$ cat src/rtl/store_queue.sv
// -----------------------------------------------------------------------------
// store_queue
//
// Store queue for the data-memory stage. It holds committed stores in a
// circular FIFO until the data cache accepts them. Byte and half stores to the
// word held in the youngest entry are merged into that entry. Loads look up
// every queued entry at once and take each requested byte from the youngest
// entry that holds it.
//
// Ports
//   clk, reset                   clock; synchronous active-high reset
//   st_valid/st_addr/st_data/st_size/st_ready
//                                store request. Data is right-aligned and the
//                                store is accepted on st_valid & st_ready.
//   ld_valid/ld_addr/ld_size     combinational load lookup
//   ld_hit/ld_conflict/ld_data   lookup result. ld_data is shifted to lane 0
//                                and is zero unless ld_hit is set.
//   drain_valid/drain_ready/drain_addr/drain_data/drain_mask
//                                head entry toward the cache write port
//   count, empty                 occupancy
// -----------------------------------------------------------------------------
module store_queue #(
    parameter int XLEN   = 32,
    parameter int ADDR_W = 32,
    parameter int DEPTH  = 4
) (
    input  logic                     clk,
    input  logic                     reset,
    input  logic                     st_valid,
    input  logic [ADDR_W-1:0]        st_addr,
    input  logic [XLEN-1:0]          st_data,
    input  logic [1:0]               st_size,
    output logic                     st_ready,
    input  logic                     ld_valid,
    input  logic [ADDR_W-1:0]        ld_addr,
    input  logic [1:0]               ld_size,
    output logic                     ld_hit,
    output logic                     ld_conflict,
    output logic [XLEN-1:0]          ld_data,
    output logic                     drain_valid,
    input  logic                     drain_ready,
    output logic [ADDR_W-1:0]        drain_addr,
    output logic [XLEN-1:0]          drain_data,
    output logic [XLEN/8-1:0]        drain_mask,
    output logic [$clog2(DEPTH):0]   count,
    output logic                     empty
);
    localparam int NB  = XLEN / 8;
    localparam int OFF = $clog2(NB);
    localparam int PW  = $clog2(DEPTH);
    localparam int CW  = PW + 1;
    localparam int WA  = ADDR_W - OFF;
    localparam logic [CW-1:0] CNT_TWO  = CW'(2);
    localparam logic [CW-1:0] CNT_FULL = CW'(DEPTH);

    // Offset forced down to the natural alignment of the access size.
    function automatic logic [OFF-1:0] align_off(input logic [ADDR_W-1:0] a,
                                                 input logic [1:0]        sz);
        logic [OFF-1:0] o;
        o = a[OFF-1:0];
        case (sz)
            2'b00:   o = a[OFF-1:0];
            2'b01:   o[0] = 1'b0;
            default: o = '0;
        endcase
        return o;
    endfunction

    // Lane enables of an access: size-width ones moved up to the aligned offset.
    function automatic logic [NB-1:0] size_mask(input logic [1:0]     sz,
                                                input logic [OFF-1:0] o);
        logic [NB-1:0] m;
        case (sz)
            2'b00:   m = NB'(1);
            2'b01:   m = NB'(3);
            default: m = '1;
        endcase
        return m << o;
    endfunction

    // Entry storage
    logic [WA-1:0]   waddr_mem [DEPTH];
    logic [XLEN-1:0] data_mem  [DEPTH];
    logic [NB-1:0]   mask_mem  [DEPTH];
    logic [DEPTH-1:0] valid_reg;
    logic [PW-1:0]   head_reg;
    logic [PW-1:0]   tail_reg;
    logic [CW-1:0]   count_reg;
    logic [CW-1:0]   count_next;

    // Store-side decode
    logic [OFF-1:0]  st_off;
    logic [NB-1:0]   st_mask;
    logic [XLEN-1:0] st_bmask;
    logic [XLEN-1:0] st_data_sh;
    logic [WA-1:0]   st_waddr;
    logic [PW-1:0]   tail_prev;
    logic            merge_possible;
    logic            st_fire;
    logic            do_merge;
    logic            do_alloc;
    logic            pop;

    assign st_off     = align_off(st_addr, st_size);
    assign st_mask    = size_mask(st_size, st_off);
    assign st_data_sh = st_data << {st_off, 3'b000};
    assign st_waddr   = st_addr[ADDR_W-1:OFF];
    assign tail_prev  = tail_reg - 1'b1;

    // The merge target is the youngest entry; requiring two entries keeps it
    // away from the head, so a merge never races a drain of the same entry.
    assign merge_possible = st_valid && (count_reg >= CNT_TWO)
                            && (waddr_mem[tail_prev] == st_waddr);
    assign st_ready = (count_reg < CNT_FULL) || merge_possible;
    assign st_fire  = st_valid && st_ready;
    assign do_merge = st_fire && merge_possible;
    assign do_alloc = st_fire && !merge_possible;
    assign pop      = drain_valid && drain_ready;

    assign count_next = count_reg + CW'(do_alloc) - CW'(pop);

    // Load-side decode
    logic [OFF-1:0]  ld_off;
    logic [NB-1:0]   ld_mask;
    logic [XLEN-1:0] ld_bmask;
    logic [WA-1:0]   ld_waddr;
    logic [DEPTH-1:0] ent_match;
    logic [NB-1:0]   fwd_cov;
    logic [XLEN-1:0] fwd_data;
    logic [NB-1:0]   req_cov;
    logic            all_cov;

    assign ld_off   = align_off(ld_addr, ld_size);
    assign ld_mask  = size_mask(ld_size, ld_off);
    assign ld_waddr = ld_addr[ADDR_W-1:OFF];

    genvar gi;
    generate
        for (gi = 0; gi < NB; gi++) begin : g_lane
            assign st_bmask[gi*8 +: 8] = {8{st_mask[gi]}};
            assign ld_bmask[gi*8 +: 8] = {8{ld_mask[gi]}};
        end
        for (gi = 0; gi < DEPTH; gi++) begin : g_match
            assign ent_match[gi] = valid_reg[gi] && (waddr_mem[gi] == ld_waddr);
        end
    endgenerate

    // Walk entries from oldest (head) to youngest. A later hit overwrites an
    // earlier one, so each lane ends up holding the youngest copy of its byte.
    always_comb begin
        logic [PW-1:0] idx;
        fwd_cov  = '0;
        fwd_data = '0;
        idx      = '0;
        for (int k = 0; k < DEPTH; k++) begin
            idx = head_reg + PW'(k);
            for (int b = 0; b < NB; b++) begin
                if (ent_match[idx] && mask_mem[idx][b]) begin
                    fwd_cov[b]          = 1'b1;
                    fwd_data[b*8 +: 8]  = data_mem[idx][b*8 +: 8];
                end
            end
        end
    end

    assign req_cov     = fwd_cov & ld_mask;
    assign all_cov     = (req_cov == ld_mask);
    assign ld_hit      = ld_valid && all_cov;
    assign ld_conflict = ld_valid && (|req_cov) && !all_cov;
    assign ld_data     = ld_hit ? ((fwd_data & ld_bmask) >> {ld_off, 3'b000})
                                : '0;

    // Control state
    always_ff @(posedge clk) begin
        if (reset) begin
            head_reg  <= '0;
            tail_reg  <= '0;
            count_reg <= '0;
            valid_reg <= '0;
        end else begin
            if (do_alloc) begin
                tail_reg            <= tail_reg + 1'b1;
                valid_reg[tail_reg] <= 1'b1;
            end
            if (pop) begin
                head_reg            <= head_reg + 1'b1;
                valid_reg[head_reg] <= 1'b0;
            end
            count_reg <= count_next;
        end
    end

    // Entry payload; validity is tracked separately so no reset is needed.
    // Allocation stores only the enabled lanes so unused lanes read as zero.
    always_ff @(posedge clk) begin
        if (do_alloc) begin
            waddr_mem[tail_reg] <= st_waddr;
            data_mem[tail_reg]  <= st_data_sh & st_bmask;
            mask_mem[tail_reg]  <= st_mask;
        end
        if (do_merge) begin
            data_mem[tail_prev] <= (data_mem[tail_prev] & ~st_bmask)
                                   | (st_data_sh & st_bmask);
            mask_mem[tail_prev] <= mask_mem[tail_prev] | st_mask;
        end
    end

    assign count       = count_reg;
    assign empty       = (count_reg == '0);
    assign drain_valid = !empty;
    assign drain_addr  = {waddr_mem[head_reg], {OFF{1'b0}}};
    assign drain_data  = data_mem[head_reg];
    assign drain_mask  = mask_mem[head_reg];

endmodule

$ cat config.mk
export PLATFORM = asap7
export DESIGN_NAME = store_queue
export DESIGN_NICKNAME = d
export VERILOG_FILES = /design/src/rtl/store_queue.sv
export SDC_FILE = /design/constraint.sdc
export NUM_CORES = 1
export LEC_CHECK = 0
export ABC_AREA = 1
export BUFFER_PORTS_ARGS = -buffer_cell BUFx4_ASAP7_75t_R
export CAP_MARGIN = 25
export CORE_MARGIN = 2
export CORE_UTILIZATION = 25
export CORNER = TC
export DETAILED_ROUTE_END_ITERATION = 8
export SKIP_LAST_GASP = 1
export SLEW_MARGIN = 20
export SYNTH_ARGS = -nofsm -noshare
export SYNTH_HDL_FRONTEND = slang
export SYNTH_SLANG_ARGS = --single-unit
$ cat constraint.sdc
# times in ps, capacitances in fF
create_clock -name clk -period 559 [get_ports clk]
set_input_delay 55.9 -clock clk [delete_from_list [all_inputs] [get_ports clk]]
set_output_delay 55.9 -clock clk [all_outputs]
set_load 5 [all_outputs]
$ cat asap7_excerpts/config.mk
# From asap7/config.mk (excerpt)
# A value set with ?= is a default, which the design's own settings replace.
export DONT_USE_CELLS          = *x1p*_ASAP7* *xp*_ASAP7*
export DONT_USE_CELLS          += SDF* ICG*
export IO_PLACER_H             ?= M4
export IO_PLACER_V             ?= M5
export PLACE_DENSITY ?= 0.60
export MIN_ROUTING_LAYER       ?= M2
export MIN_CLK_ROUTING_LAYER   ?= M4
export MAX_ROUTING_LAYER       ?= M7
$ cat asap7_excerpts/tech.lef
# From asap7/lef/asap7_tech_1x_201209.lef (excerpt)
LAYER M1
  TYPE ROUTING ;
  DIRECTION VERTICAL ;
  PITCH 0.036 ;
  WIDTH 0.018 ;
END M1
LAYER M2
  TYPE ROUTING ;
  DIRECTION HORIZONTAL ;
  WIDTH 0.018 ;
  PITCH 0.045 0.036 ;
END M2
LAYER M3
  TYPE ROUTING ;
  DIRECTION VERTICAL ;
  PITCH 0.036 ;
  WIDTH 0.018 ;
END M3
LAYER M4
  TYPE ROUTING ;
  DIRECTION HORIZONTAL ;
  PITCH 0.048 ;
  WIDTH 0.024 ;
END M4
LAYER M5
  TYPE ROUTING ;
  DIRECTION VERTICAL ;
  PITCH 0.048 ;
  WIDTH 0.024 ;
END M5
LAYER M6
  TYPE ROUTING ;
  DIRECTION HORIZONTAL ;
  PITCH 0.064 ;
  WIDTH 0.032 ;
END M6
LAYER M7
  TYPE ROUTING ;
  DIRECTION VERTICAL ;
  PITCH 0.064 ;
  WIDTH 0.032 ;
  TYPE ROUTING ;
  DIRECTION VERTICAL ;
END M7
# From asap7/lef/asap7sc7p5t_28_R_1x_220121a.lef (excerpt)
SITE asap7sc7p5t
  CLASS CORE ;
  SIZE 0.054 BY 0.270 ;
END asap7sc7p5t
$ cat asap7_excerpts/setRC.tcl
# From asap7/setRC.tcl (excerpt)
# kohm/um and fF/um, for estimates until the routed wires are extracted.
set_layer_rc -layer M2 -resistance 4.62311E-02 -capacitance 1.84542E-01
set_layer_rc -layer M3 -resistance 3.63251E-02 -capacitance 1.53955E-01
set_layer_rc -layer M4 -resistance 2.03083E-02 -capacitance 1.89434E-01
set_layer_rc -layer M5 -resistance 1.93005E-02 -capacitance 1.71593E-01
set_layer_rc -layer M6 -resistance 1.18619E-02 -capacitance 1.76146E-01
set_layer_rc -layer M7 -resistance 1.25311E-02 -capacitance 1.47030E-01
set_wire_rc -signal -resistance 3.23151E-02 -capacitance 1.73323E-01
set_wire_rc -clock -resistance 5.13971E-02 -capacitance 1.44549E-01
$ cat asap7_excerpts/cells.lib
/* Excerpt of the cell library that the flow read, with its values unchanged. Cells: for some kinds
   of gate, the type with the most instances after synthesis (run 1). It also covers part of the
   worst setup path after synthesis (run 1). Delay tables are given for some arcs of that path, cut
   to the rows and columns near its slews and loads. Where several tables fit an arc's edges, the
   slowest sets its delay; tables that set no delay on this path are left out. All files have the
   units and conditions of the first. Everything else is left out. */
/* asap7/lib/NLDM/asap7sc7p5t_AO_RVT_TT_nldm_211120.lib.gz */
library (asap7sc7p5t_AO_RVT_TT_nldm_211120) {
  delay_model : table_lookup;
  capacitive_load_unit (1,ff);
  leakage_power_unit : "1pW";
  time_unit : "1ps";
  voltage_unit : "1V";
  input_threshold_pct_fall : 50;
  input_threshold_pct_rise : 50;
  nom_temperature : 25;
  nom_voltage : 0.7;
  output_threshold_pct_fall : 50;
  output_threshold_pct_rise : 50;
  slew_lower_threshold_pct_fall : 10;
  slew_lower_threshold_pct_rise : 10;
  slew_upper_threshold_pct_fall : 90;
  slew_upper_threshold_pct_rise : 90;
  operating_conditions (PVT_0P7V_25C) {
    process : 1;
    temperature : 25;
    voltage : 0.7;
  }
  cell (AO21x1_ASAP7_75t_R) {
    area : 0.08748;
    leakage_power () {
      value : 121.333;
    }
    pin (Y) {
      direction : output;
      function : "(A1 * A2) + (B)";
    }
    pin (A1) {
      direction : input;
      capacitance : 0.556025;
    }
    pin (A2) {
      direction : input;
      capacitance : 0.57002;
    }
    pin (B) {
      direction : input;
      capacitance : 0.570737;
    }
  }
}
/* asap7/lib/NLDM/asap7sc7p5t_INVBUF_RVT_TT_nldm_220122.lib.gz */
library (asap7sc7p5t_INVBUF_RVT_TT_nldm_211120) {
  lu_table_template (delay_template_7x7_x1) {
    variable_1 : input_net_transition;
    variable_2 : total_output_net_capacitance;
  }
  cell (INVx3_ASAP7_75t_R) {
    area : 0.0729;
    pin (Y) {
      direction : output;
      function : "!A";
      timing () {
        related_pin : "A";
        timing_sense : negative_unate;
        timing_type : combinational;
        cell_fall (delay_template_7x7_x1) {
          index_1 ("20, 40");
          index_2 ("1.44, 2.88");
          values ( \
            "8.38607, 10.9878", \
            "10.9016, 14.5221" \
          );
        }
      }
    }
    pin (A) {
      direction : input;
      capacitance : 1.76686;
    }
  }
}
/* asap7/lib/NLDM/asap7sc7p5t_OA_RVT_TT_nldm_211120.lib.gz */
library (asap7sc7p5t_OA_RVT_TT_nldm_211120) {
  lu_table_template (delay_template_7x7_x1) {
    variable_1 : input_net_transition;
    variable_2 : total_output_net_capacitance;
  }
  cell (OAI21x1_ASAP7_75t_R) {
    area : 0.11664;
    pin (Y) {
      direction : output;
      function : "(!A1 * !A2) + (!B)";
      timing () {
        related_pin : "B";
        timing_sense : negative_unate;
        timing_type : combinational;
        when : "(!A1 * A2)";
        cell_fall (delay_template_7x7_x1) {
          index_1 ("10, 20");
          index_2 ("5.76, 11.52, 23.04");
          values ( \
            "24.424, 40.7615, 73.4679", \
            "27.5656, 44.0847, 76.5652" \
          );
        }
      }
    }
    pin (A1) {
      direction : input;
      capacitance : 1.1124;
    }
    pin (A2) {
      direction : input;
      capacitance : 0.952497;
    }
    pin (B) {
      direction : input;
      capacitance : 1.25069;
    }
  }
}
/* asap7/lib/NLDM/asap7sc7p5t_SEQ_RVT_TT_nldm_220123.lib */
library (asap7sc7p5t_SEQ_RVT_TT_nldm_220123) {
  lu_table_template (delay_template_7x7) {
    variable_1 : input_net_transition;
    variable_2 : total_output_net_capacitance;
  }
  cell (DFFHQNx1_ASAP7_75t_R) {
    area : 0.2916;
    pin (QN) {
      direction : output;
      function : "IQN";
      timing () {
        related_pin : "CLK";
        timing_sense : non_unate;
        timing_type : rising_edge;
        cell_fall (delay_template_7x7) {
          index_1 ("5, 10");
          index_2 ("2.88, 5.76");
          values ( \
            "58.9449, 71.3712", \
            "60.6831, 73.1098" \
          );
        }
      }
    }
    pin (CLK) {
      direction : input;
      capacitance : 0.474736;
    }
    pin (D) {
      direction : input;
      capacitance : 0.558822;
    }
    ff (IQN,IQNN) {
      clocked_on : "CLK";
      next_state : "!D";
    }
  }
}
/* asap7/lib/NLDM/asap7sc7p5t_SIMPLE_RVT_TT_nldm_211120.lib.gz */
library (asap7sc7p5t_SIMPLE_RVT_TT_nldm_211120) {
  lu_table_template (delay_template_7x7_x1) {
    variable_1 : input_net_transition;
    variable_2 : total_output_net_capacitance;
  }
  cell (AND3x1_ASAP7_75t_R) {
    area : 0.08748;
    pin (Y) {
      direction : output;
      function : "(A * B * C)";
      timing () {
        related_pin : "A";
        timing_sense : positive_unate;
        timing_type : combinational;
        cell_rise (delay_template_7x7_x1) {
          index_1 ("20, 40");
          index_2 ("2.88, 5.76");
          values ( \
            "36.242, 48.0587", \
            "41.3084, 53.1461" \
          );
        }
      }
    }
    pin (A) {
      direction : input;
      capacitance : 0.589755;
    }
    pin (B) {
      direction : input;
      capacitance : 0.553015;
    }
    pin (C) {
      direction : input;
      capacitance : 0.55229;
    }
  }
  cell (NAND2x1_ASAP7_75t_R) {
    area : 0.08748;
    leakage_power () {
      value : 91.2355;
    }
    pin (Y) {
      direction : output;
      function : "(!A) + (!B)";
      timing () {
        related_pin : "B";
        timing_sense : negative_unate;
        timing_type : combinational;
        cell_fall (delay_template_7x7_x1) {
          index_1 ("10, 20");
          index_2 ("1.44, 2.88");
          values ( \
            "10.2745, 14.4145", \
            "13.1088, 17.7457" \
          );
        }
      }
    }
    pin (A) {
      direction : input;
      capacitance : 0.990183;
    }
    pin (B) {
      direction : input;
      capacitance : 0.990331;
    }
  }
  cell (NOR2x1_ASAP7_75t_R) {
    area : 0.08748;
    leakage_power () {
      value : 82.0628;
    }
    pin (Y) {
      direction : output;
      function : "(!A * !B)";
    }
    pin (A) {
      direction : input;
      capacitance : 1.00136;
    }
    pin (B) {
      direction : input;
      capacitance : 1.01718;
    }
  }
  cell (NOR3x2_ASAP7_75t_R) {
    area : 0.2916;
    pin (Y) {
      direction : output;
      function : "(!A * !B * !C)";
      timing () {
        related_pin : "A";
        timing_sense : negative_unate;
        timing_type : combinational;
        cell_rise (delay_template_7x7_x1) {
          index_1 ("20, 40");
          index_2 ("5.76, 11.52, 23.04");
          values ( \
            "22.5964, 34.2082, 56.9931", \
            "28.2476, 40.1291, 63.0134" \
          );
        }
      }
    }
    pin (A) {
      direction : input;
      capacitance : 2.66285;
    }
    pin (B) {
      direction : input;
      capacitance : 2.60414;
    }
    pin (C) {
      direction : input;
      capacitance : 2.40228;
    }
  }
}
Word level (Yosys, flattened, before mapping):

Memories as Yosys holds them, arrays and structs flattened. A register that Yosys moved wholly into a read port is not among the register bits.
Cells that the tools add are included.

* bitwise logic cells: 10
* shift operators: 4
* mux-type cells: 70
* order comparisons: 9
* eq/ne operators: 8
* add/subtract/negate cells: 7
* reductions and logical operators: 43

Operators with widths (number)
* 30-bit == test: 5
* 8-bit two-way mux: 16
* 32-bit AND: 3
* 32-bit two-way mux: 2
* 1-bit two-way mux: 32
* 32-bit inverter: 1
* 32-bit OR: 1
* 32-bit OR reduction: 1
* 32-bit by 5-bit << shifter with 32-bit output: 1
* 32-bit by 5-bit right shift with 32-bit output: 1
* 1-bit logical AND: 31
* 2-bit two-way mux: 8
* 4-bit two-way mux: 4
* 4-bit case mux with 2 select lines: 2
* 2-bit by 3-bit < comparator with 1-bit output (second input constant): 5
* 4-bit AND: 2
* 1-bit binary-select mux with 2-bit select: 4
* 4-bit OR: 2
* 4-bit OR reduction: 2
* 4-bit by 2-bit << shifter with 4-bit output: 2
* 2-bit by 1-bit adder with 2-bit output (second input constant): 2
* 2-bit adder (second input constant): 2
* 1-bit demux with 2-bit select: 2
* 2-bit by 1-bit == test with 1-bit output (second input constant): 2
* other kinds (13): 18

* memories kept: 3
* output and inout port bits: 108
* bits in writable memories: 264
* bits of input ports: 105
* register bits after elaboration: 11
* logic and storage cells: 158

Memory list
* data_mem: depth 4, width 32, rd ports 5, clocked after Yosys merged registers in 1, write ports 1, line 83 `logic [XLEN-1:0] data_mem [DEPTH];`
* waddr_mem: depth 4, width 30, rd ports 6, clocked after Yosys merged registers in 1, write ports 1, line 82 `logic [WA-1:0] waddr_mem [DEPTH];`
* mask_mem: depth 4, width 4, rd ports 5, clocked after Yosys merged registers in 1, write ports 1, line 84 `logic [NB-1:0] mask_mem [DEPTH];`

Longest topological paths before layout:

Gate-level depths: netlist (run 1).
An unclocked memory read counts as a cell.

* depth in word-level cells: 14
* mapped depth: 21
* mapped depth without buffers: 19

Least setup slack after synthesis (run 1):

No wires, ideal clock.

* path type: flip-flop to output port
* from: register head_reg[0]
* to: output port ld_data[20]
* required time: 503.1 ps
* cell stages (with the launch flop): 17
* path buffers: 2
* path slack: 45.4 ps
* data arrival time: 457.7 ps
* path through: DFFHQNx1 -> INVx5 -> NOR2x1 -> INVx2 -> AND2x2 -> INVx3 -> BUFx3 -> OA21x2 -> INVx1 -> OAI21x1 -> NAND2x2 -> NOR2x1 -> NAND2x1 -> NAND2x1 -> NOR3x2 -> BUFx6f -> AND3x1

* cells in the longest elaborated chain, start to end: 11
* elaborated cells on any way between the ends: 67
* those cells by class: add/sub: 3; eq/ne: 1; shift: 1; mux: 41; bitwise: 2; reduce/logical: 17; memory: 2

Ends and longest elaborated chain
* start, declared: line 86 `logic [PW-1:0] head_reg;`
* start signal, assigned: line 186 `head_reg <= head_reg + 1'b1;`
* 2-bit by 1-bit adder with 2-bit output / 1-bit binary-select mux with 2-bit select (equally long branches): line 156, 158
* 1-bit binary-select mux with 2-bit select / 1-bit two-way mux (equally long branches): line 158 `if (ent_match[idx] && mask_mem[idx][b]) begin`
* 1-bit two-way mux (not written as such) / 1-bit logical AND (equally long branches): line 158
* 1-bit logical AND / 1-bit two-way mux (equally long branches): line 158
* 1-bit two-way mux (3 in series): line 158
* 4-bit AND (*): line 166 `assign req_cov = fwd_cov & ld_mask;`
* 4-bit == test (*): line 167 `assign all_cov = (req_cov == ld_mask);`
* 1-bit logical AND (*): line 168 `assign ld_hit = ld_valid && all_cov;`
* via ld_hit: line 37 `output logic ld_hit,`
* 32-bit two-way mux (*): line 170 `assign ld_data = ld_hit ? ((fwd_data & ld_bmask) >> {ld_off, 3'b000})`
* end, declared: line 39 `output logic [XLEN-1:0] ld_data,`

Mark *: on every way through the listed nets, which the timed path passes. The rest lies on a longest branch. The select of a mux whose other input is x is not followed.

The excerpt's cells in the synthesized netlist (run 1):

Cells by type
* AO21x1: number 549, area of all instances 48.027 sq um
* NAND2x1: number 512, area of all instances 44.790 sq um
* NOR2x1: number 458, area of all instances 40.066 sq um
* OAI21x1: number 313, area of all instances 36.508 sq um
* DFFHQNx1: number 277, area of all instances 80.773 sq um
* AND3x1: number 33, area of all instances 2.887 sq um
* NOR3x2: number 1, area of all instances 0.292 sq um
* INVx3: number 1, area of all instances 0.073 sq um
* types not in the excerpt (33): number 1585, area of all instances 157.114 sq um
* total: number 3729, area of all instances 410.529 sq um

Slew, load and delay along the worst setup path after synthesis (run 1):

No wires, ideal clock.

* path type: flip-flop to output port
* clock arrival at the launching flip-flop: 0.0 ps

Arc by arc
* DFFHQNx1: pins CLK -> QN, edges rise -> fall, input slew 0.0 ps, output load 5.66 fF, arc delay 69.2 ps
* INVx5: pins A -> Y, edges fall -> rise, input slew 52.5 ps, output load 7.16 fF, arc delay 22.3 ps
* NOR2x1: pins B -> Y, edges rise -> fall, input slew 25.7 ps, output load 2.12 fF, arc delay 18.8 ps
* INVx2: pins A -> Y, edges fall -> rise, input slew 27.9 ps, output load 4.61 fF, arc delay 20.9 ps
* AND2x2: pins B -> Y, edges rise -> rise, input slew 26.0 ps, output load 4.75 fF, arc delay 33.3 ps
* INVx3: pins A -> Y, edges rise -> fall, input slew 26.0 ps, output load 1.62 fF, arc delay 9.5 ps
* BUFx3: pins A -> Y, edges fall -> fall, input slew 9.9 ps, output load 7.94 fF, arc delay 26.8 ps
* OA21x2: pins A1 -> Y, edges fall -> fall, input slew 22.2 ps, output load 1.75 fF, arc delay 28.9 ps
* INVx1: pins A -> Y, edges fall -> rise, input slew 12.5 ps, output load 1.25 fF, arc delay 11.7 ps
* OAI21x1: pins B -> Y, edges rise -> fall, input slew 14.6 ps, output load 9.66 fF, arc delay 37.0 ps
* NAND2x2: pins B -> Y, edges fall -> rise, input slew 65.6 ps, output load 2.28 fF, arc delay 25.5 ps
* NOR2x1: pins A -> Y, edges rise -> fall, input slew 27.7 ps, output load 1.54 fF, arc delay 18.9 ps
* NAND2x1: pins B -> Y, edges fall -> rise, input slew 19.8 ps, output load 0.99 fF, arc delay 14.5 ps
* NAND2x1: pins B -> Y, edges rise -> fall, input slew 15.9 ps, output load 2.66 fF, arc delay 15.7 ps
* NOR3x2: pins A -> Y, edges fall -> rise, input slew 21.3 ps, output load 8.02 fF, arc delay 27.5 ps
* BUFx6f: pins A -> Y, edges rise -> rise, input slew 43.8 ps, output load 11.07 fF, arc delay 31.8 ps
* AND3x1: pins A -> Y, edges rise -> rise, input slew 21.2 ps, output load 5.00 fF, arc delay 45.3 ps

* data arrival time: 457.7 ps
* required time: 503.1 ps
* path slack: 45.4 ps

==> results of run 1 <==
-- layout make-up --
cell class,count,area share
clock buffers,25,0.0144
tie cells,2,0.000188
multi-input cells,2757,0.620
clock inverters,4,0.00131
inverters,412,0.0395
repair buffers,539,0.128
flip-flops and latches,277,0.174
well taps,373,0.0233
-- worst max-delay path by stage --
stage                               start                        end  cells past startpoint
2_1_floorplan    head_reg[0]$_SDFFE_PP0P_                ld_data[20]                     16
3_3_place_gp     tail_reg[1]$_SDFFE_PP0P_  waddr_mem[2][0]$_DFFE_PP_                     17
3_5_place_dp     tail_reg[1]$_SDFFE_PP0P_  waddr_mem[2][0]$_DFFE_PP_                     17
4_1_cts        waddr_mem[1][26]$_DFFE_PP_                ld_data[15]                     19
5_1_grt        waddr_mem[1][26]$_DFFE_PP_                 ld_data[2]                     20
6_report       waddr_mem[1][27]$_DFFE_PP_                 ld_data[1]                     20
-- metal layers --
metal	up-vias	global-route usage
M7	-	0
M6	0	0
M5	0	0.0180
M4	254	0.0299
M3	2406	0.167
M2	19700	0.200
M1	12800	-
-- cells in the final DEF, fill, tap and decap left out, drive strengths merged --
| cell | count |
|---|---|
| OR2 | 2 |
| TIELO | 2 |
| OA21 | 121 |
| OR4 | 3 |
| NAND3 | 141 |
| OR3 | 17 |
| OAI22 | 5 |
| XOR2 | 115 |
| BUF | 564 |
| DFFHQN | 277 |
| XNOR2 | 14 |
| NOR2 | 460 |
| AO221 | 30 |
| NAND2 | 519 |
| CKINVDC | 1 |
| OA211 | 21 |
| OA22 | 6 |
| NOR3 | 13 |
| FA | 1 |
| AO22 | 73 |
| AOI22 | 46 |
| INV | 415 |
| AND2 | 119 |
| AO32 | 5 |
| AOI21 | 131 |
| OAI21 | 313 |
| AND4 | 1 |
| AO21 | 549 |
| AOI211 | 6 |
| AOI221 | 13 |
| AND3 | 33 |
-- Yosys cell counts (all sizes together) --
cell type / instances
XNOR2: 14
AND4: 1
AOI21: 131
TIELO: 1
AO21: 549
AOI211: 6
NOR3: 13
OR2: 2
NOR2: 460
OA21: 121
NAND2: 518
AND2: 118
BUF: 284
AOI22: 46
OR3: 17
XOR2: 115
OA211: 21
OAI22: 5
AND3: 33
AO221: 30
DFFHQN: 277
OR4: 3
INV: 412
OA22: 6
FA: 1
AO32: 5
AOI221: 13
AO22: 73
NAND3: 141
OAI21: 313
-- what timing repair did --
| action | in CTS | in global routing |
|---|---|---|
| setup buffers | 34 | 9 |
| hold buffers | 14 | 0 |
| gates resized for setup | 74 | 35 |
| pin swaps | 46 | 28 |
| endpoints found under the hold margin | 16 | 0 |
| cloned | 6 | 4 |
| setup endpoints to repair | 38 | 204 |
-- power breakdown --
group / internal (mW) / switching, mW
combinational: 1.82 / 2.27
sequential: 1.11 / 0.366
clock: 0.256 / 0.236
-- stage by stage --
step / cell area (um2) / cells / TNS (ps) / total power [mW]
2_1_floorplan: 411 / 3730 / 0 / 4.58
3_3_place_gp: 447 / 4289 / -146 / 5.46
3_5_place_dp: 447 / 4289 / -82.1 / 5.48
4_1_cts: 462 / 4372 / -2423 / 6.01
5_1_grt: 467 / 4389 / -3201 / 6.26
6_report: 467 / 4389 / -2169 / 6.07
-- cells by family (layout without fill, tap and decap cells) --
group	count (synthesis)	after routing	share of synthesized area
adders and majority gates	1	1	0.000497
AOI/OAI and AO/OA	1319	1319	0.344
other	1	2	0.000107
xor gates and xnor gates	129	129	0.0504
and+or+nand+nor	1306	1308	0.307
DFF	277	277	0.197
buffers and inverters	696	980	0.101
-- worst max-delay path: cells and delay by family (launching register included) --
kind	cells	cell delay [ps]
AO/OA/AOI/OAI	4	71
flip-flops	1	76
buffers and inverters	5	114
AND/OR/NAND/NOR	11	208
==> metrics.yaml, run 1 <==
status: "complete, but fails checks"
violations: "setup timing"
grt_overflow: 0
root_buffer: "BUFx8"
ant_nets: 0
avgRoutedWirePerCell_um: 3.38
timing.final.crit_period_ps: 630
wl_m3_mm: 6.85
grt_max_degree: 113
rrSetupSlack_ps: 8
synth_top_area_cell: "DFFHQNx1"
first_iter_violations: 730
rr_worst_depth: 19
clock-sinks: 277
cts.clk_slew.worst_paths_ps: 19
path_class: "reg2out"
ys_seq_area_frac: 0.197
clockBufferDepth: 3
start_util: 0.252
reg_top3: "data_mem (128), waddr_mem (120), mask_mem (16)"
core_um2: 1630
clock_latency_ps: 94
largest_reg_flops: 128
top_register: "data_mem"
worst_hold_slack_ps: 5.75
first_pass_iters: 4
die_area_um2: 1980
path_cells: "NOR2x1, NOR2x1, NAND2x1, NOR2x1, NAND2x1, NOR2x2, NAND3x1, AOI21x1, INVx1, BUFx3, NAND2x1, NAND2x1, INVx1, BUFx6f, AOI21x1, OAI21x1, OAI21x1, NAND2x1, NAND2x1, BUFx6f"
cp_slowest_stage_delay_ps: 76
multi_input_area_um2: 289
rows: 149
worst_slack_ps: -71.4
power_density_nw_per_um2: 13000
fin_crit_sh: 1.13
end_kind: "output port"
critPathSlowestCell: "DFFHQNx2"
syn_inst: 3729
final_hold_viol_count: 0
rsz0062_at_grt: "yes"
grt_pass1_vias: 29800
power_leakage_nw: 418
grtUsageTotal: 0.0853
holdCritPathClass: "in2reg"
slew_violations: 0
critPathLaunchType: "flip-flop"
highest_layer: "M5"
synth_top_area_share: 0.197
hold_path_depth: 3
wl_m4_mm: 1.82
port_buffers: 210
worstReg2RegStart: "tail_reg[0]$_SDFFE_PP0P_"
drcViolationCount: 0
cp.required_ps: 503
antenna_cells: 0
r2r_end: "waddr_mem[2][23]$_DFFE_PP_"
drive_above_1_share: 0.253
syn_to_final_growth_pct: 13.6
ys_types: 41
dp_slack_ps: -6.91
skew_ps: 11.5
htreeDepth: 1
yosys_register_bits: 277
final_nets: 4113
ir_drop_v: 0.00477
tightestPinTransition_ps: 266
synth-warning-count: 1
holdPathEnd: "count[0]$_SDFF_PP0_"
vias: 35100
syn-cell-area_um2: 411
crit_arrival_ps: 575
routed_wl_mm: 14.8
area.sequential_um2: 81.0
gp_congestion: 0.647
grt_pass1_wl_mm: 20.4
cts_tree: "done"
m2_length_mm: 5.68
clock.fmax_mhz: 1590
path_common_cell: "NAND2x1"
via_per_inst: 8.01
path_max_fanout: 16
final_core_util: 0.287
dieHeight_um: 44.5
hpwl_mm: 11.6
relSlewSlack: 0.170
die_w_um: 44.5
n_fill_cell: 7487
maxCapViolCount: 0
numCtsBuffers: 18
synthTopCellsByArea: "DFFHQNx1 20%, AO21x1 12%, NAND2x1 11%, NOR2x1 9.8%, OAI21x1 8.9%"
worstHoldStart: "reset"
io_pins: 213
synth.avg_cell_area_um2: 0.110
setup_viol: 34
Note: power is estimated with default switching activity, not from simulation.
==> run 2: changes to the inputs <==
--- a/config.mk
+++ b/config.mk
@@ -11,6 +11,7 @@
 export CORE_MARGIN = 2
 export CORE_UTILIZATION = 25
 export CORNER = TC
+export CTS_BUF_LIST = BUFx16f_ASAP7_75t_R
 export DETAILED_ROUTE_END_ITERATION = 8
 export SKIP_LAST_GASP = 1
 export SLEW_MARGIN = 20
==> run 2 against run 1 <==
Net effect:
- the run still ends with setup timing unresolved
- sequential power is essentially flat
- global-route usage down 0.058 points
- power is 0.42% lower
- sequential share of layout area grew 0.088 points
- largest cell class unchanged
- cell count fell by 0.27%
- first-iteration DRC count is 18% lower
- setup slack gained 16 ps
- flip-flop and latch count unchanged
- largest power group unchanged
- non-clock buffer count down 12
- worst hold slack improved by 7.0 ps
- wire length fell by 0.80%
- fmax increased by 2.6%
==> metrics.yaml, run 2 (synthesis results as in run 1) <==
clockBufferDepth: 3  # unchanged
final_common_cell: "AO21x1"
final_nets: 4101  # -0.29%
power_density_nw_per_um2: 13000  # +0.12%
clock_latency_ps: 82  # -13 ps
grt_pass1_wl_mm: 20.3  # -0.60%
ant_nets: 0  # unchanged
syn_to_final_growth_pct: 13.0
violations: "setup timing"
cts.clk_slew.worst_paths_ps: 18  # about the same
holdPathEnd: "waddr_mem[3][22]$_DFFE_PP_"
ir_drop_v: 0.00477  # -0.12%
path_max_fanout: 7  # -9
start_util: 0.252  # unchanged
die_w_um: 44.5  # unchanged
io_pins: 213  # unchanged
busiest_layer: "M2"
hpwl_mm: 11.6  # unchanged
maxCapViolCount: 0  # unchanged
rows: 149  # unchanged
drcViolationCount: 0  # unchanged
htreeDepth: 1  # unchanged
holdCritPathClass: "in2reg"
grt_pass1_vias: 29600  # -0.50%
power_leakage_nw: 414  # -1.1%
placed_area_um2: 447  # unchanged
worstHoldStart: "st_addr[24]"
crit_arrival_ps: 559  # -16 ps
first_iter_violations: 597  # -18%
tightestPinTransition_ps: 270  # +4.57 ps
drive_above_1_share: 0.250  # -0.00349
grtUsageTotal: 0.0848  # -0.000580
grt_max_degree: 113  # unchanged
vias: 34900  # -0.64%
skew_ps: 13.3  # +1.79 ps
rsz0062_at_grt: "yes"
clock-sinks: 277  # unchanged
antenna_cells: 0  # unchanged
n_fill_cell: 7496  # +0.12%
use_m2: 0.199  # -0.000934
cts_tree: "done"
slew_violations: 0  # unchanged
fin_crit_sh: 1.10  # -0.0285
grt_overflow: 0  # unchanged
rr_worst_depth: 18  # -1
root_buffer: "BUFx16f"
numCtsBuffers: 18  # unchanged
die_area_um2: 1980  # unchanged
worst_slack_ps: -55.5  # +15.9 ps
end_kind: "output port"
path_class: "reg2out"
grt_util_m4: 0.0299  # +0.0000571
rrSetupSlack_ps: 8  # about the same
gp_congestion: 0.647  # unchanged
largest_reg_flops: 128  # unchanged
setup_viol: 34  # unchanged
status: "complete, but fails checks"
port_buffers: 210  # unchanged
avgRoutedWirePerCell_um: 3.36  # -0.52%
final_core_util: 0.285  # -0.00155
routed_wl_mm: 14.7  # -0.80%
worstReg2RegStart: "tail_reg[1]$_SDFFE_PP0P_"
critPathLaunchType: "flip-flop"
top_register: "data_mem"
reg_top3: "data_mem (128), waddr_mem (120), mask_mem (16)"
hold_path_depth: 2  # -1
worst_hold_slack_ps: 12.7  # +7.00 ps
relSlewSlack: 0.155  # -0.0143
dp_slack_ps: -6.91  # unchanged
via_per_inst: 7.98  # -0.37%
grtUsagem3: 0.165  # -0.00111
cp.required_ps: 503  # about the same
final_cell_mix: "549 x AO21x1, 509 x NAND2x1, 454 x NOR2x1"
fin_area_um2: 464  # -0.54%
r2r_end: "waddr_mem[2][23]$_DFFE_PP_"
dieHeight_um: 44.5  # unchanged
timing.final.crit_period_ps: 614  # -15.9 ps
first_pass_iters: 4  # unchanged
final_hold_viol_count: 0  # unchanged
clock.fmax_mhz: 1630  # +2.6%
core_um2: 1630  # unchanged
run 2: changes by cell type in the layout (fill, tap and decap cells not counted), sizes merged:
cell  before  now
BUF      564  546
INV      415  421
run 2: repair_timing:
item,in CTS,in global routing
gates cloned,3,2
hold buffers,8,0
pin swaps,29,24
endpoints found under the hold margin,9,0
endpoints found under the setup margin,36,87
gates resized for setup,62,21
setup buffers,22,20
run 2: metrics by stage:
step,instances,setup TNS (ps),total power [mW]
2_1_floorplan,3730,0,4.58
3_3_place_gp,4289,-146,5.46
3_5_place_dp,4289,-82.1,5.48
4_1_cts,4351,-1961,5.98
5_1_grt,4377,-2619,6.23
6_report,4377,-1657,6.04
run 2: cell type report:
type,count,area (um2),share of cell area
multi-input cells,2757,289,0.623
flip-flops and latches,277,81.0,0.175
repair buffers,527,57.4,0.124
inverters,412,18.4,0.0397
well taps,373,10.9,0.0234
clock buffers,19,6.09,0.0131
clock inverters,10,0.962,0.00207
tie cells,2,0.0875,0.000189
run 2: worst max path at each step:
stage                               startpoint                   endpoint  slack [ps]  cells after the start
global placement      tail_reg[1]$_SDFFE_PP0P_  waddr_mem[2][0]$_DFFE_PP_         -11                     17
global route        waddr_mem[1][26]$_DFFE_PP_                 ld_data[2]         -82                     20
CTS                 waddr_mem[1][26]$_DFFE_PP_                ld_data[15]         -66                     19
detailed placement    tail_reg[1]$_SDFFE_PP0P_  waddr_mem[2][0]$_DFFE_PP_          -7                     17
floorplan             head_reg[0]$_SDFFE_PP0P_                ld_data[20]          45                     16
finish              waddr_mem[1][27]$_DFFE_PP_                 ld_data[0]         -55                     19
run 2: worst max-delay path, cell delays in order (launching register included):
cell,delay [ps]
DFFHQNx1,75
NOR2x1,21
NOR2x1,16
NAND2x1,17
NOR2x1,17
NAND2x1,21
NOR2x2,22
NAND3x1,25
AOI21x1,23
BUFx3,27
INVx1,10
AOI21x1,27
BUFx3,35
AOI21x1,15
AOI21x1,17
OAI21x1,15
NAND2x1,22
NAND3x1,25
NAND2x1,13
BUFx4f,23
run 2: report_power, final:
part,internal [mW],switching [mW],total [mW]
logic,1.81,2.27,4.08
registers,1.11,0.367,1.48
clock network,0.242,0.239,0.480
total,3.17,2.88,6.04
run 2: per-layer routing:
metal / share of wire / vias to the layer above / routed length (um)
M3: 0.46 / 2335 / 6760
M1: - / 12800 / -
M2: 0.39 / 19500 / 5710
M7: 0 / - / 0
M5: 0.033 / 2 / 491
M6: 0 / 0 / 0
M4: 0.12 / 272 / 1760
==> run 3: changes to the inputs <==
--- a/config.mk
+++ b/config.mk
@@ -13,6 +13,7 @@
 export CORNER = TC
 export CTS_BUF_LIST = BUFx16f_ASAP7_75t_R
 export DETAILED_ROUTE_END_ITERATION = 8
+export REMOVE_ABC_BUFFERS = 1
 export SKIP_LAST_GASP = 1
 export SLEW_MARGIN = 20
 export SYNTH_ARGS = -nofsm -noshare
==> run 3 against run 2 <==
Net effect:
- the flow still finishes with violations (setup timing)
- sequential share of layout area is essentially flat
- worst hold slack lost 0.44 ps
- final area grew 0.50%
- critical endpoint is now ld_data[5]
==> metrics.yaml, run 3 (synthesis results as in run 1) <==
status: "complete, but fails checks"
violations: "setup timing"
io_pins: 213  # unchanged
dieHeight_um: 44.5  # unchanged
drive_above_1_share: 0.255  # +0.00495
relSlewSlack: 0.249  # +0.0938
rsz0062_at_grt: "yes"
dp_cells: 4225  # -1.5%
path_max_fanout: 8  # +1
avgRoutedWirePerCell_um: 3.24  # -3.6%
path_cells: "NOR2x1, NOR2x1, NAND2x1, NOR2x1, NAND2x1, NOR2x1, AOI21x1, OAI21x1, NAND3x1, NAND2x1, BUFx3, NOR3x1, NOR2x1, NAND2x1, NOR3x1, BUFx6f, NAND2x1, NAND2x1, BUFx4f"
hpwl_mm: 10.6  # -8.9%
fin_area_um2: 466  # +0.50%
cp-startpoint: "waddr_mem[0][18]$_DFFE_PP_"
worstReg2RegStart: "tail_reg[1]$_SDFFE_PP0P_"
clock-sinks: 277  # unchanged
clockBufferDepth: 3  # unchanged
final_nets: 4088  # -0.32%
path_class: "reg2out"
hold_path_depth: 2  # unchanged
rows: 149  # unchanged
clock.fmax_mhz: 1640  # +0.92%
grt_pass1_wl_mm: 19.6  # -3.4%
ant_nets: 0  # unchanged
fin_total_pwr_mw: 6.06  # +0.27%
maxCapViolCount: 0  # unchanged
setup_viol: 34  # unchanged
grt_pass1_vias: 29900  # +0.91%
largest_reg_flops: 128  # unchanged
drcViolationCount: 0  # unchanged
first_pass_iters: 4  # unchanged
wl_m4_mm: 1.63  # -7.7%
numCtsBuffers: 20  # +2
power_leakage_nw: 420  # +1.4%
holdCritPathClass: "in2reg"
wl_m3_mm: 6.92  # +2.3%
final_cell_mix: "549 x AO21x1, 504 x NAND2x1, 446 x NOR2x1"
worst_slack_ps: -49.8  # +5.62 ps
cts.clk_slew.worst_paths_ps: 17  # about the same
layout.cells.non_filler: 4366  # -0.25%
critical_path.endpoint: "ld_data[5]"
routed_wl_mm: 14.2  # -3.8%
antenna_cells: 0  # unchanged
m2_length_mm: 5.15  # -9.8%
ir_drop_v: 0.00438  # -8.1%
rrSetupSlack_ps: 11  # +3 ps
root_buffer: "BUFx16f"
syn_to_final_growth_pct: 13.6
crit_arrival_ps: 553  # -6 ps
r2r_end: "data_mem[1][7]$_DFFE_PP_"
gp_congestion: 0.612  # -5.4%
slew_violations: 0  # unchanged
clock_latency_ps: 80  # -2 ps
path_common_cell: "NAND2x1"
via_per_inst: 7.98  # about the same
reg_top3: "data_mem (128), waddr_mem (120), mask_mem (16)"
grt_max_degree: 110  # -2.7%
final_hold_viol_count: 0  # unchanged
grtUsageTotal: 0.0810  # -0.00376
critPathSlowestCell: "DFFHQNx1"
timing.final.crit_period_ps: 609  # -5.62 ps
skew_ps: 10.3  # -3.00 ps
placed_area_um2: 442  # -1.3%
power_density_nw_per_um2: 13000  # -0.23%
htreeDepth: 1  # unchanged
die_area_um2: 1980  # unchanged
vias: 34800  # -0.25%
die_w_um: 44.5  # unchanged
start_util: 0.252  # unchanged
end_kind: "output port"
cts_tree: "done"
critPathLaunchType: "flip-flop"
worst_hold_slack_ps: 12.3  # -0.440 ps
core_um2: 1630  # unchanged
port_buffers: 210  # unchanged
rr_worst_depth: 19  # +1
final_common_cell: "AO21x1"
grt_overflow: 0  # unchanged
tightestPinTransition_ps: 240  # -30.0 ps
cp.required_ps: 503  # about the same
fin_crit_sh: 1.09  # -0.0101
top_register: "data_mem"
cp_slowest_stage_delay_ps: 66  # -9 ps
first_iter_violations: 610  # +2.2%
run 3: cell type report:
class | count | area (um2)
timing repair buffer | 513 | 57.3
fill | 7548 | 1160
clock buffer | 21 | 6.74
tap | 373 | 10.9
inverter | 412 | 18.5
tie | 2 | 0.0875
multi-input combinational | 2756 | 290
sequential | 277 | 81.2
clock inverter | 12 | 1.17
run 3: worst min path at each step:
| stage | from | endpoint | slack [ps] |
|---|---|---|---|
| final | st_addr[3] | waddr_mem[2][1]$_DFFE_PP_ | 12 |
| after CTS | st_addr[30] | waddr_mem[2][28]$_DFFE_PP_ | 0.2 |
| after detailed placement | mask_mem[3][0]$_DFFE_PP_ | mask_mem[3][0]$_DFFE_PP_ | 52 |
| after floorplan | mask_mem[1][0]$_DFFE_PP_ | mask_mem[1][0]$_DFFE_PP_ | 51 |
| after global placement | mask_mem[1][1]$_DFFE_PP_ | mask_mem[1][1]$_DFFE_PP_ | 52 |
| after global routing | st_addr[24] | waddr_mem[3][22]$_DFFE_PP_ | 7 |
run 3: repair_timing:
item | in CTS | in global routing
endpoints found under the setup margin | 46 | 95
cloned | 1 | 5
gates resized for setup | 122 | 46
endpoints found under the hold margin | 3 | 0
setup buffers | 64 | 32
hold buffers | 3 | 0
pin swaps | 70 | 50
run 3: per-layer routing:
metal | share of wire | track usage | vias up
M7 | 0 | 0 | -
M6 | 0 | 0 | 0
M5 | 0.033 | 0.0171 | 4
M4 | 0.11 | 0.0250 | 305
M3 | 0.49 | 0.168 | 2454
M2 | 0.36 | 0.181 | 19300
M1 | - | - | 12800
run 3: power breakdown:
part,internal [mW],switching (mW)
clock,0.265,0.244
sequential,1.12,0.341
combinational,1.84,2.25
total,3.22,2.83
run 3: critical path, delay by kind of cell, from the launching register on:
| family | cells | cell delay [ps] |
|---|---|---|
| compound gates | 2 | 57 |
| buf+inv | 3 | 74 |
| flops | 1 | 66 |
| simple gates | 14 | 263 |
run 3: per-stage QoR:
stage                     setup slack, ps  TNS [ps]  utilization
after floorplan                     -1119   -350881            -
after global routing                -65.8     -2034        0.287
final                               -49.8     -1467        0.287
after global placement              -4.67     -43.3        0.271
after CTS                           -52.7     -1518        0.282
after detailed placement           -0.741     -2.53        0.271
